### src/rtl/abs_arbiter.sv
// Round-robin arbiter sharing one absolute-value datapath among N requesters.
// Define ABS_SAT_EN to saturate abs(-2^(w-1)) to the max positive value.
module abs_arbiter #(
  parameter int w   = 16,
  parameter int N   = 4,
  parameter int IDW = 2
) (
  input  logic           clk,
  input  logic           rst,
  input  logic [N-1:0]   req_valid,
  input  logic [N*w-1:0] req_data,
  output logic [N-1:0]   req_ready,
  output logic           res_valid,
  output logic [w-1:0]   res_data,
  output logic [IDW-1:0] res_id,
  output logic           res_ovf,
  input  logic           res_ready
);

  typedef enum logic {IDLE, HOLD} state_t;

  state_t         state;
  logic [IDW-1:0] rr_ptr;
  logic           accept;
  logic           gnt_any;
  logic [IDW-1:0] gnt_idx;
  logic [w-1:0]   gnt_op;
  logic [w-1:0]   mag;
  logic [w-1:0]   abs_val;
  int             sel;

  assign accept = !rst && (state == IDLE || res_ready);

  // Scan from rr_ptr upward, wrapping at N; first valid wins.
  always_comb begin
    gnt_any = 1'b0;
    gnt_idx = '0;
    gnt_op  = '0;
    sel     = 0;
    for (int k = 0; k < N; k++) begin
      sel = int'(rr_ptr) + k;
      if (sel >= N) sel = sel - N;
      if (!gnt_any && accept && req_valid[sel]) begin
        gnt_any = 1'b1;
        gnt_idx = IDW'(sel);
        gnt_op  = req_data[sel*w +: w];
      end
    end
  end

  assign req_ready = gnt_any ? (N'(1) << gnt_idx) : '0;
  assign mag       = gnt_op[w-1] ? -gnt_op : gnt_op;

`ifdef ABS_SAT_EN
  logic min_neg;
  assign min_neg = gnt_op == {1'b1, {(w-1){1'b0}}};
  assign abs_val = min_neg ? {1'b0, {(w-1){1'b1}}} : mag;
`else
  assign abs_val = mag;
  assign res_ovf = 1'b0;
`endif

  always_ff @(posedge clk) begin
    if (rst) begin
      state     <= IDLE;
      rr_ptr    <= '0;
      res_valid <= 1'b0;
      res_data  <= '0;
      res_id    <= '0;
`ifdef ABS_SAT_EN
      res_ovf   <= 1'b0;
`endif
    end else if (gnt_any) begin
      state     <= HOLD;
      res_valid <= 1'b1;
      res_data  <= abs_val;
      res_id    <= gnt_idx;
      rr_ptr    <= (gnt_idx == IDW'(N-1)) ? '0 : gnt_idx + IDW'(1);
`ifdef ABS_SAT_EN
      res_ovf   <= min_neg;
`endif
    end else if (res_valid && res_ready) begin
      state     <= IDLE;
      res_valid <= 1'b0;
    end
  end

endmodule

### config.mk
export PLATFORM = ihp-sg13g2
export DESIGN_NAME = abs_arbiter
export DESIGN_NICKNAME = d
export VERILOG_FILES = /design/src/rtl/abs_arbiter.sv
export SDC_FILE = /design/constraint.sdc
export NUM_CORES = 1
export LEC_CHECK = 0
export ABC_AREA = 0
export ABC_CLOCK_PERIOD_IN_PS = 3200
export BUFFER_PORTS_ARGS = -buffer_cell sg13g2_buf_2
export CAP_MARGIN = 5
export CELL_PAD_IN_SITES_DETAIL_PLACEMENT = 1
export CELL_PAD_IN_SITES_GLOBAL_PLACEMENT = 1
export CORE_UTILIZATION = 46
export CTS_BUF_LIST = sg13g2_buf_16
export CTS_CLUSTER_SIZE = 8
export DETAILED_ROUTE_END_ITERATION = 7
export PLACE_DENSITY = 0.87
export SETUP_SLACK_MARGIN = 0.1
export SYNTH_ARGS = -nofsm -noshare
export SYNTH_HDL_FRONTEND = slang
export SYNTH_SLANG_ARGS = --single-unit
### constraint.sdc
create_clock -name clk -period 3.2 [get_ports clk]
set_clock_uncertainty 0.15 [all_clocks]
set_input_delay 0.64 -clock clk [delete_from_list [all_inputs] [get_ports clk]]
set_output_delay 0.64 -clock clk [all_outputs]
set_load 0.01 [all_outputs]
==> flow_metrics.tcl, run 1 <==
set metrics [dict create \
    arrival_ps 2230 \
    ys.flop_type "dfrbpq_1" \
    syn_avg_cell_area_um2 12.7 \
    powerDensity_mw_per_mm2 193 \
    tightest_slew_ps 370 \
    rows 30 \
    ir_drop_v 0.00485 \
    grt_busiest_layer "Metal2" \
    die_w_um 152 \
    setup_viol 0 \
    first_global_vias 4361 \
    wl_per_cell_um 31.3 \
    drcViolationCount 0 \
    antenna_found_initial 0 \
    final_cell_mix "95 x buf_2, 57 x buf_1, 53 x nand2_1, 41 x a21oi_1, 32 x a221oi_1" \
    initial_utilization 0.475 \
    ios 95 \
    cts_buffers 5 \
    finalMaxSlewViolations 0 \
    fanout_violations 0 \
    taps 0 \
    ant_nets 0 \
    gr-usage-all-layers 0.109 \
    setup-tns-final_ps 0 \
    crit_family "compound AO/OA/AOI/OAI gates" \
    rsz0062_at_grt "true" \
    ys_ff_latch 21 \
    slowest_stage "a221oi_1" \
    metal2_usage 0.280 \
    hp-class "flop to flop" \
    period_share 0.944 \
    hpwlAfterDp_um 16200 \
    start_kind "input pin" \
    min_period_ps 3020 \
    cts_root_buf "buf_16" \
    required_ps 2410 \
    dieArea_mm2 0.0231 \
    grt_max_degree 9 \
    grt_first_pass_wirelength_um 29800 \
    totalWireLength_um 19500 \
    cts.sink_count 21 \
    viasPerCell 7.04 \
    drt_iter0_markers 427 \
    place.gp.congestion 0.576 \
    antenna-diode-count 0 \
    fin_area_mm2 0.00741 \
    cts.clk_slew.worst_paths_ps 20 \
    syn2layout_area_growth_pct 17.9 \
    reg2reg_from "rr_ptr[0]" \
    p_leak_nw 323 \
    path_buf_inv 4 \
    critPathCaptureType "primary output" \
    max_cap_viol_count 0 \
    htree_levels 2 \
    core_area_mm2 0.0132 \
    die_h_um 152 \
    gr-total-overflow 0 \
    io_buffers 93 \
    nNetsFinal 693 \
    via_count 4386 \
    final_common_cell "buf_2" \
    synth_cell_types 38 \
    insertion_delay_ps 130 \
    grt.metal3_usage 0.163 \
    tritoncts "done" \
    slowest_delay_ps 230 \
    seq_area_frac_synth 0.164 \
    outcome "finished clean" \
    worstPathCellList "buf_2, buf_1, inv_2, a221oi_1, a21o_1, a21oi_1, and2_1, nor2_1, nand2_1, nor2_1, buf_2" \
    placedInstanceArea_mm2 0.00711 \
    startpoint "req_valid[1]" \
    drtPass1Iterations 5 \
    drive_gt1_frac 0.177 \
    cts_hold_buf 0 \
    slew_headroom 0.852 \
    clockBufferDepth 2 \
    cp_max_fo 7 \
    synthCells 495 \
    yosysWarnings 1 \
    min_from "res_data[0]" \
    hold_violations 0 \
    use_metal4 0.00648 \
    fmax_mhz 331 \
    syn_area_mm2 0.00629 \
    worstSetupPathType "input pin to primary output" \
]
==> sequential cells by signal (all words and copies together) (netlist names) <==
register and count:
res_data 16, res_id 2, rr_ptr 2, state 1
==> report_power, final <==
part	internal (W)	total (W)	switching [W]
Clock	0.000230	0.000315	0.0000852
Combinational	0.000286	0.000665	0.000379
Sequential	0.000428	0.000448	0.0000203
==> final cells by class <==
class                      count  area [µm²]
clock buffer                   5         227
clock inverter                 3        16.3
fill                        1048        5820
inverter                      13        74.4
multi-input combinational    406        4620
sequential                    21        1030
tie                           22         160
timing repair buffer         153        1290
==> worst register-to-register path: cells and delay by family (launching register included) <==
kind	cells	stage delay (ps)
and+or+nand+nor	5	1200
buffers and inverters	3	580
DFF	1	250
AOI/OAI and AO/OA	3	500
==> worst paths after layout <==
kind	cells after the start	slack, ps	endpoint
max	11	180	req_ready[0]
min	2	140	res_data[0]
max reg2reg	11	390	res_data[15]
min reg2reg	2	140	res_data[0]
==> what timing repair did <==
item | CTS | global route
resized for setup | 0 | 1
endpoints found under the setup margin | 0 | 8
hold endpoints to repair | 0 | 0
setup buffers | 0 | 6
==> kinds of logic (layout without fill, tap and decap cells) <==
logic type,Yosys count,in the layout,share of synthesized area
AND/OR/NAND/NOR,224,224,0.330
multiplexers,38,38,0.145
XOR/XNOR,6,6,0.0139
flip-flops,21,21,0.164
other,2,22,0.00231
buffers and inverters,66,174,0.101
AO/OA/AOI/OAI,138,138,0.244
==> per-layer routing <==
layer   vias to the layer above  routed length, µm
Metal4                       13               1320
Metal3                      205               8430
Metal2                     2071               9690
Metal1                     2097                  -
Metal5                        -                 30
==> stage by stage <==
stage | worst slack [ps] | hold WS (ps) | util | std cells | total power (W)
final | 181 | 145 | 0.560 | 623 | 0.00143
after global routing | 68.3 | 161 | 0.560 | 623 | 0.00151
after CTS | 189 | 148 | 0.556 | 617 | 0.00141
after detailed placement | 108 | 142 | 0.537 | 609 | 0.00109
after global placement | 230 | 136 | 0.537 | 609 | 0.00107
after floorplan | 688 | 148 | - | 515 | 0.000906
==> cell usage after synthesis (all sizes together) (19+ instances only) <==
cell type / count / area, µm²
nor2b: 20 / 189
and2: 30 / 272
a221oi: 32 / 464
dfrbpq: 21 / 1030
nand3: 30 / 272
mux2: 27 / 490
a21o: 19 / 241
buf: 53 / 562
a22oi: 19 / 206
a21oi: 42 / 386
nand2: 54 / 396
o21ai: 26 / 236
Power figures use the tool's default switching activity.
==> inputs of run 2 (changes only) <==
--- a/config.mk
+++ b/config.mk
@@ -11,6 +11,8 @@
 export CAP_MARGIN = 5
 export CELL_PAD_IN_SITES_DETAIL_PLACEMENT = 1
 export CELL_PAD_IN_SITES_GLOBAL_PLACEMENT = 1
+export CORE_ASPECT_RATIO = 1.4
+export CORE_MARGIN = 20
 export CORE_UTILIZATION = 46
 export CTS_BUF_LIST = sg13g2_buf_16
 export CTS_CLUSTER_SIZE = 8
==> run 2 against run 1 <==
Register-to-register slack got worse by 60 ps. Routed wire length grew 1.3%. Hold slack improved by 4.3 ps.
==> flow_metrics.tcl, run 2 (synthesis gave the netlist of run 1 again) <==
set metrics [dict create \
    fmax_mhz 339 \
    placed_cells 611 \
    setup_viol 0 \
    totalWireLength_um 19700 \
    viasPerCell 7.13 \
    cts_buffers 5 \
    rows 35 \
    min_period_ps 2950 \
    required_ps 2410 \
    max_cap_viol_count 0 \
    dr_wl_metal4_um 1680 \
    die_w_um 139 \
    worstSetupPathType "input pin to primary output" \
    slew_headroom 0.855 \
    antenna_found_initial 0 \
    fillerInstances 1002 \
    p_sw_w 0.000483 \
    antenna-diode-count 0 \
    finalMaxSlewViolations 0 \
    place.gp.congestion 0.560 \
    tritoncts "done" \
    period_share 0.922 \
    setup-tns-final_ps 0 \
    cts.sink_count 21 \
    finalNonFillerCells 620 \
    ant_nets 0 \
    first_global_vias 4295 \
    critPathCaptureType "primary output" \
    drtPass1Iterations 4 \
    htree_levels 2 \
    largest_reg_flops 16 \
    cts.clk_slew.worst_paths_ps 20 \
    p_leak_nw 319 \
    core_area_mm2 0.0130 \
    wl_metal3_um 7700 \
    gr-total-overflow 0 \
    gr-usage-all-layers 0.107 \
    p_comb_frac 0.463 \
    largest_registers "res_data x16, res_id x2, rr_ptr x2" \
    drive_gt1_frac 0.179 \
    outcome "finished clean" \
    via_count 4418 \
    sw_frac_of_total 0.339 \
    path_buf_inv 4 \
    initial_utilization 0.483 \
    grt_first_pass_wirelength_um 29900 \
    seqPwrFrac 0.315 \
    die_h_um 178 \
    ir_drop_v 0.00287 \
    nNetsFinal 690 \
    crit_family "simple AND/OR/NAND/NOR gates" \
    ios 95 \
    wl_per_cell_um 31.8 \
    p_int_w 0.000940 \
    syn2layout_area_growth_pct 17.6 \
    insertion_delay_ps 130 \
    hpwlAfterDp_um 16600 \
    tightest_slew_ps 363 \
    drcViolationCount 0 \
    hold_violations 0 \
    final_cell_mix "94 x buf_2, 56 x buf_1, 53 x nand2_1, 41 x a21oi_1, 32 x a221oi_1" \
    regMostFlops "res_data" \
    final_common_cell "buf_2" \
    clockBufferDepth 2 \
    cp_max_fo 8 \
    powerDensity_mw_per_mm2 192 \
    dieArea_mm2 0.0248 \
    slowest_stage "nand3b_1" \
    hp-class "flop to flop" \
    taps 0 \
    grt_max_degree 9 \
    io_buffers 93 \
    start_kind "input pin" \
    arrival_ps 2160 \
    rsz0062_at_grt "false" \
    cts_root_buf "buf_16" \
    drt_iter0_markers 437 \
    fanout_violations 0 \
    wl_metal2_um 10300 \
    slowest_delay_ps 230 \
    worstPathCellList "buf_2, buf_1, or2_2, or4_1, and2_1, buf_1, nand4_1, nand3b_1, nor3_2, buf_2" \
    cts_hold_buf 0 \
    power.share.clock 0.222 \
]
[run 2: cell types whose count changed in the layout (fill, tap and decap cells not counted)]
cell,change
or2_2,+1
nor4_2,+1
nor4_1,-1
nor2_1,-1
buf_4,-1
nor2_2,+1
buf_2,-1
or2_1,-1
buf_1,-1
[run 2: final cells by class]
| cell class | instances | area [µm²] | area share |
|---|---|---|---|
| Clock buffer | 5 | 227 | 0.0307 |
| Multi-Input combinational cell | 406 | 4630 | 0.626 |
| Clock inverter | 3 | 16.3 | 0.00221 |
| Sequential cell | 21 | 1030 | 0.139 |
| Inverter | 13 | 74.4 | 0.0101 |
| Tie cell | 22 | 160 | 0.0216 |
| Timing Repair Buffer | 150 | 1260 | 0.170 |
[run 2: path summary, 6_finish.rpt]
check,from,end,slack (ps),depth (start not counted)
max,req_valid[0],req_ready[1],250,10
min,res_id[1],res_id[1],150,2
max reg2reg,rr_ptr[0],res_data[15],330,13
min reg2reg,res_id[1],res_id[1],150,2
[run 2: layer usage]
metal,up-vias,track usage,part of all wire
Metal2,2112,0.309,0.52
Metal1,2081,-,-
Metal4,2,0.00363,0.085
Metal5,-,0,0.00020
Metal3,223,0.138,0.39
[run 2: worst reg2reg max path, stage delays in order (launching register included)]
cell	delay (ps)
dfrbpq_1	280
buf_1	210
buf_1	210
buf_1	180
buf_1	210
mux4_1	270
and2_1	80
a221oi_1	190
nand4_1	190
a21oi_1	150
and3_1	220
buf_1	160
nand4_1	160
a21oi_1	90
[run 2: power groups by stage]
stage / Combinational [W] / Sequential (W) / Clock [W]
after floorplan: 0.000451 / 0.000455 / 0
final: 0.000658 / 0.000448 / 0.000316
after detailed placement: 0.000641 / 0.000451 / 0
after global routing: 0.000716 / 0.000454 / 0.000328
after global placement: 0.000620 / 0.000449 / 0
after CTS: 0.000646 / 0.000449 / 0.000318
[run 2: per-stage QoR]
step | hold WS (ps) | utilization | setup WS (ps) | total power (W) | area, µm²
2_1_floorplan | 148 | - | 688 | 0.000906 | 6430
6_report | 149 | 0.568 | 250 | 0.00142 | 7400
4_1_cts | 149 | 0.566 | 202 | 0.00141 | 7370
5_1_grt | 168 | 0.568 | 118 | 0.00150 | 7400
3_5_place_dp | 144 | 0.547 | 210 | 0.00109 | 7120
3_3_place_gp | 129 | 0.547 | 273 | 0.00107 | 7120
[run 2: timing repair]
item,CTS,global route
setup endpoints to repair,0,3
gates resized for setup,0,4
setup buffers,0,1
==> inputs of run 3 (changes only) <==
==> config.mk (replaced) <==
export PLATFORM = ihp-sg13g2
export DESIGN_NAME = abs_arbiter
export DESIGN_NICKNAME = d
export VERILOG_FILES = /design/src/rtl/abs_arbiter.sv
export SDC_FILE = /design/constraint.sdc
export NUM_CORES = 1
export LEC_CHECK = 0
export ABC_AREA = 0
export ABC_CLOCK_PERIOD_IN_PS = 2490
export BUFFER_PORTS_ARGS = -buffer_cell sg13g2_buf_2
export CAP_MARGIN = 5
export CORE_ASPECT_RATIO = 1.4
export CORE_MARGIN = 20
export CORE_UTILIZATION = 52
export CTS_BUF_LIST = sg13g2_buf_16
export CTS_CLUSTER_SIZE = 8
export DETAILED_ROUTE_END_ITERATION = 7
export PLACE_DENSITY = 0.78
export SETUP_SLACK_MARGIN = 0.05
export SYNTH_ARGS = -nofsm -noshare
export SYNTH_HDL_FRONTEND = slang
export SYNTH_SLANG_ARGS = --single-unit
==> constraint.sdc (replaced) <==
create_clock -name clk -period 2.49 [get_ports clk]
set_clock_uncertainty 0.15 [all_clocks]
set_input_delay 0.498 -clock clk [delete_from_list [all_inputs] [get_ports clk]]
set_output_delay 0.498 -clock clk [all_outputs]
set_load 0.01 [all_outputs]
==> run 3 against run 2 <==
Largest power group unchanged. Sequential share of layout area is 1.6 points lower. Routed wire length is 1.2% lower. Global-route usage is 0.68 points higher. Register-to-register slack worse by 130 ps. Combinational power is 49% higher. Flip-flop and latch count stayed put. Clock power is 28% higher. Design area is 13% higher. Setup slack worse by 170 ps.
==> flow_metrics.tcl, run 3 (synthesis gave the netlist of run 1 again) <==
set metrics [dict create \
    reg2reg_from "rr_ptr[0]" \
    cts_buffers 5 \
    die_h_um 170 \
    startpoint "req_valid[2]" \
    io_buffers 93 \
    dr_wl_metal4_um 2540 \
    finalMaxSlewViolations 0 \
    dp_slack_ps -183 \
    cp_max_fo 5 \
    arrival_ps 1760 \
    worstSetupPathType "input pin to primary output" \
    wl_metal2_um 9840 \
    tritoncts "done" \
    grt_max_degree 9 \
    finalNonFillerCells 720 \
    tightest_slew_ps 415 \
    worstPathCellList "buf_2, buf_8, nand2b_1, mux2_1, buf_2, a21o_1, buf_2, a21oi_2, and2_2, nor2_2, buf_2, nor2b_2, buf_2" \
    gr-usage-all-layers 0.113 \
    start_kind "input pin" \
    fin_area_mm2 0.00837 \
    critPathCaptureType "primary output" \
    outcome "finished clean" \
    p_leak_nw 249 \
    largest_reg_flops 16 \
    final_cell_mix "126 x buf_2, 114 x buf_1, 52 x nand2_1, 36 x a21oi_1, 32 x a221oi_1" \
    slew_headroom 0.834 \
    cts_hold_buf 0 \
    wl_metal3_um 7100 \
    hpwlAfterDp_um 16100 \
    totalWireLength_um 19500 \
    reg2reg_depth 13 \
    placed_cells 682 \
    grt_first_pass_wirelength_um 28900 \
    final_common_cell "buf_2" \
    taps 0 \
    hold_violations 0 \
    die_w_um 133 \
    ios 95 \
    fmax_mhz 415 \
    drtPass1Iterations 5 \
    antenna-diode-count 0 \
    first_global_vias 4338 \
    largest_registers "res_data x16, res_id x2, rr_ptr x2" \
    utilization 0.724 \
    fin_ws_ps 78.1 \
    core_area_mm2 0.0116 \
    period_share 0.969 \
    path_common_cell "buf_2" \
    rsz0062_at_grt "true" \
    drive_gt1_frac 0.236 \
    slowest_delay_ps 160 \
    regMostFlops "res_data" \
    rr_endpoint "res_data[12]" \
    hp-class "flop to flop" \
    ant_nets 0 \
    place.gp.congestion 0.539 \
    cts.clk_slew.worst_paths_ps 20 \
    max_cap_viol_count 0 \
    powerDensity_mw_per_mm2 235 \
    cts.sink_count 21 \
    wl_per_cell_um 27.1 \
    setup_viol 0 \
    viasPerCell 6.62 \
    required_ps 1840 \
    gr-total-overflow 0 \
    via_count 4764 \
    dieArea_mm2 0.0226 \
    ir_drop_v 0.00445 \
    rows 33 \
    initial_utilization 0.544 \
    drt_iter0_markers 438 \
    slowest_stage "mux2_1" \
    insertion_delay_ps 130 \
    antenna_found_initial 0 \
    htree_levels 2 \
    placedInstanceArea_mm2 0.00773 \
    power_w 0.00196 \
    crit_path_end "req_ready[2]" \
    nNetsFinal 790 \
    r2r_slack_ps 200 \
    syn2layout_area_growth_pct 33.1 \
    fanout_violations 0 \
    drcViolationCount 0 \
    clockBufferDepth 2 \
    min_period_ps 2410 \
    cts_root_buf "buf_16" \
]
-- run 3: stage by stage --
stage	setup TNS, ps	hold slack (ps)
2_1_floorplan	0	148
3_3_place_gp	-884	131
3_5_place_dp	-1180	143
4_1_cts	0	148
5_1_grt	-18.7	162
6_report	0	144
-- run 3: power by group --
group	switching, W	internal (W)
clock network	0.000109	0.000296
logic	0.000515	0.000466
registers	0.0000269	0.000551
-- run 3: how the worst min path moves through the flow --
stage                           start  cells past startpoint           to
after CTS                 res_data[4]                      2  res_data[4]
final                     res_data[2]                      2  res_data[2]
after detailed placement  res_data[2]                      2  res_data[2]
after global placement    res_data[3]                      2  res_data[3]
after global routing      res_data[4]                      2  res_data[4]
after floorplan           res_data[1]                      2  res_data[1]
-- run 3: layer usage --
metal / vias up / GRT usage / part of all wire
Metal5: - / 0 / 0.00067
Metal4: 4 / 0.0156 / 0.13
Metal2: 2118 / 0.327 / 0.50
Metal1: 2288 / - / -
Metal3: 354 / 0.139 / 0.36
-- run 3: layout make-up --
type / count / area, µm²
repair buffers: 250 / 2170
fillers: 611 / 3190
flip-flops and latches: 21 / 1030
tie cells: 22 / 160
inverters: 13 / 74.4
multi-input cells: 406 / 4690
clock buffers: 5 / 227
clock inverters: 3 / 16.3
-- run 3: critical path, delay by kind of cell --
kind / cells / cell delay, ps
buf+inv: 6 / 550
simple gates: 4 / 330
compound gates: 2 / 240
mux: 1 / 160
-- run 3: what timing repair did --
| action | 4_1_cts | 5_1_grt |
|---|---|---|
| resized for setup | 7 | 38 |
| setup buffers | 8 | 22 |
| endpoints found under the setup margin | 9 | 14 |
| pin swaps | 3 | 24 |
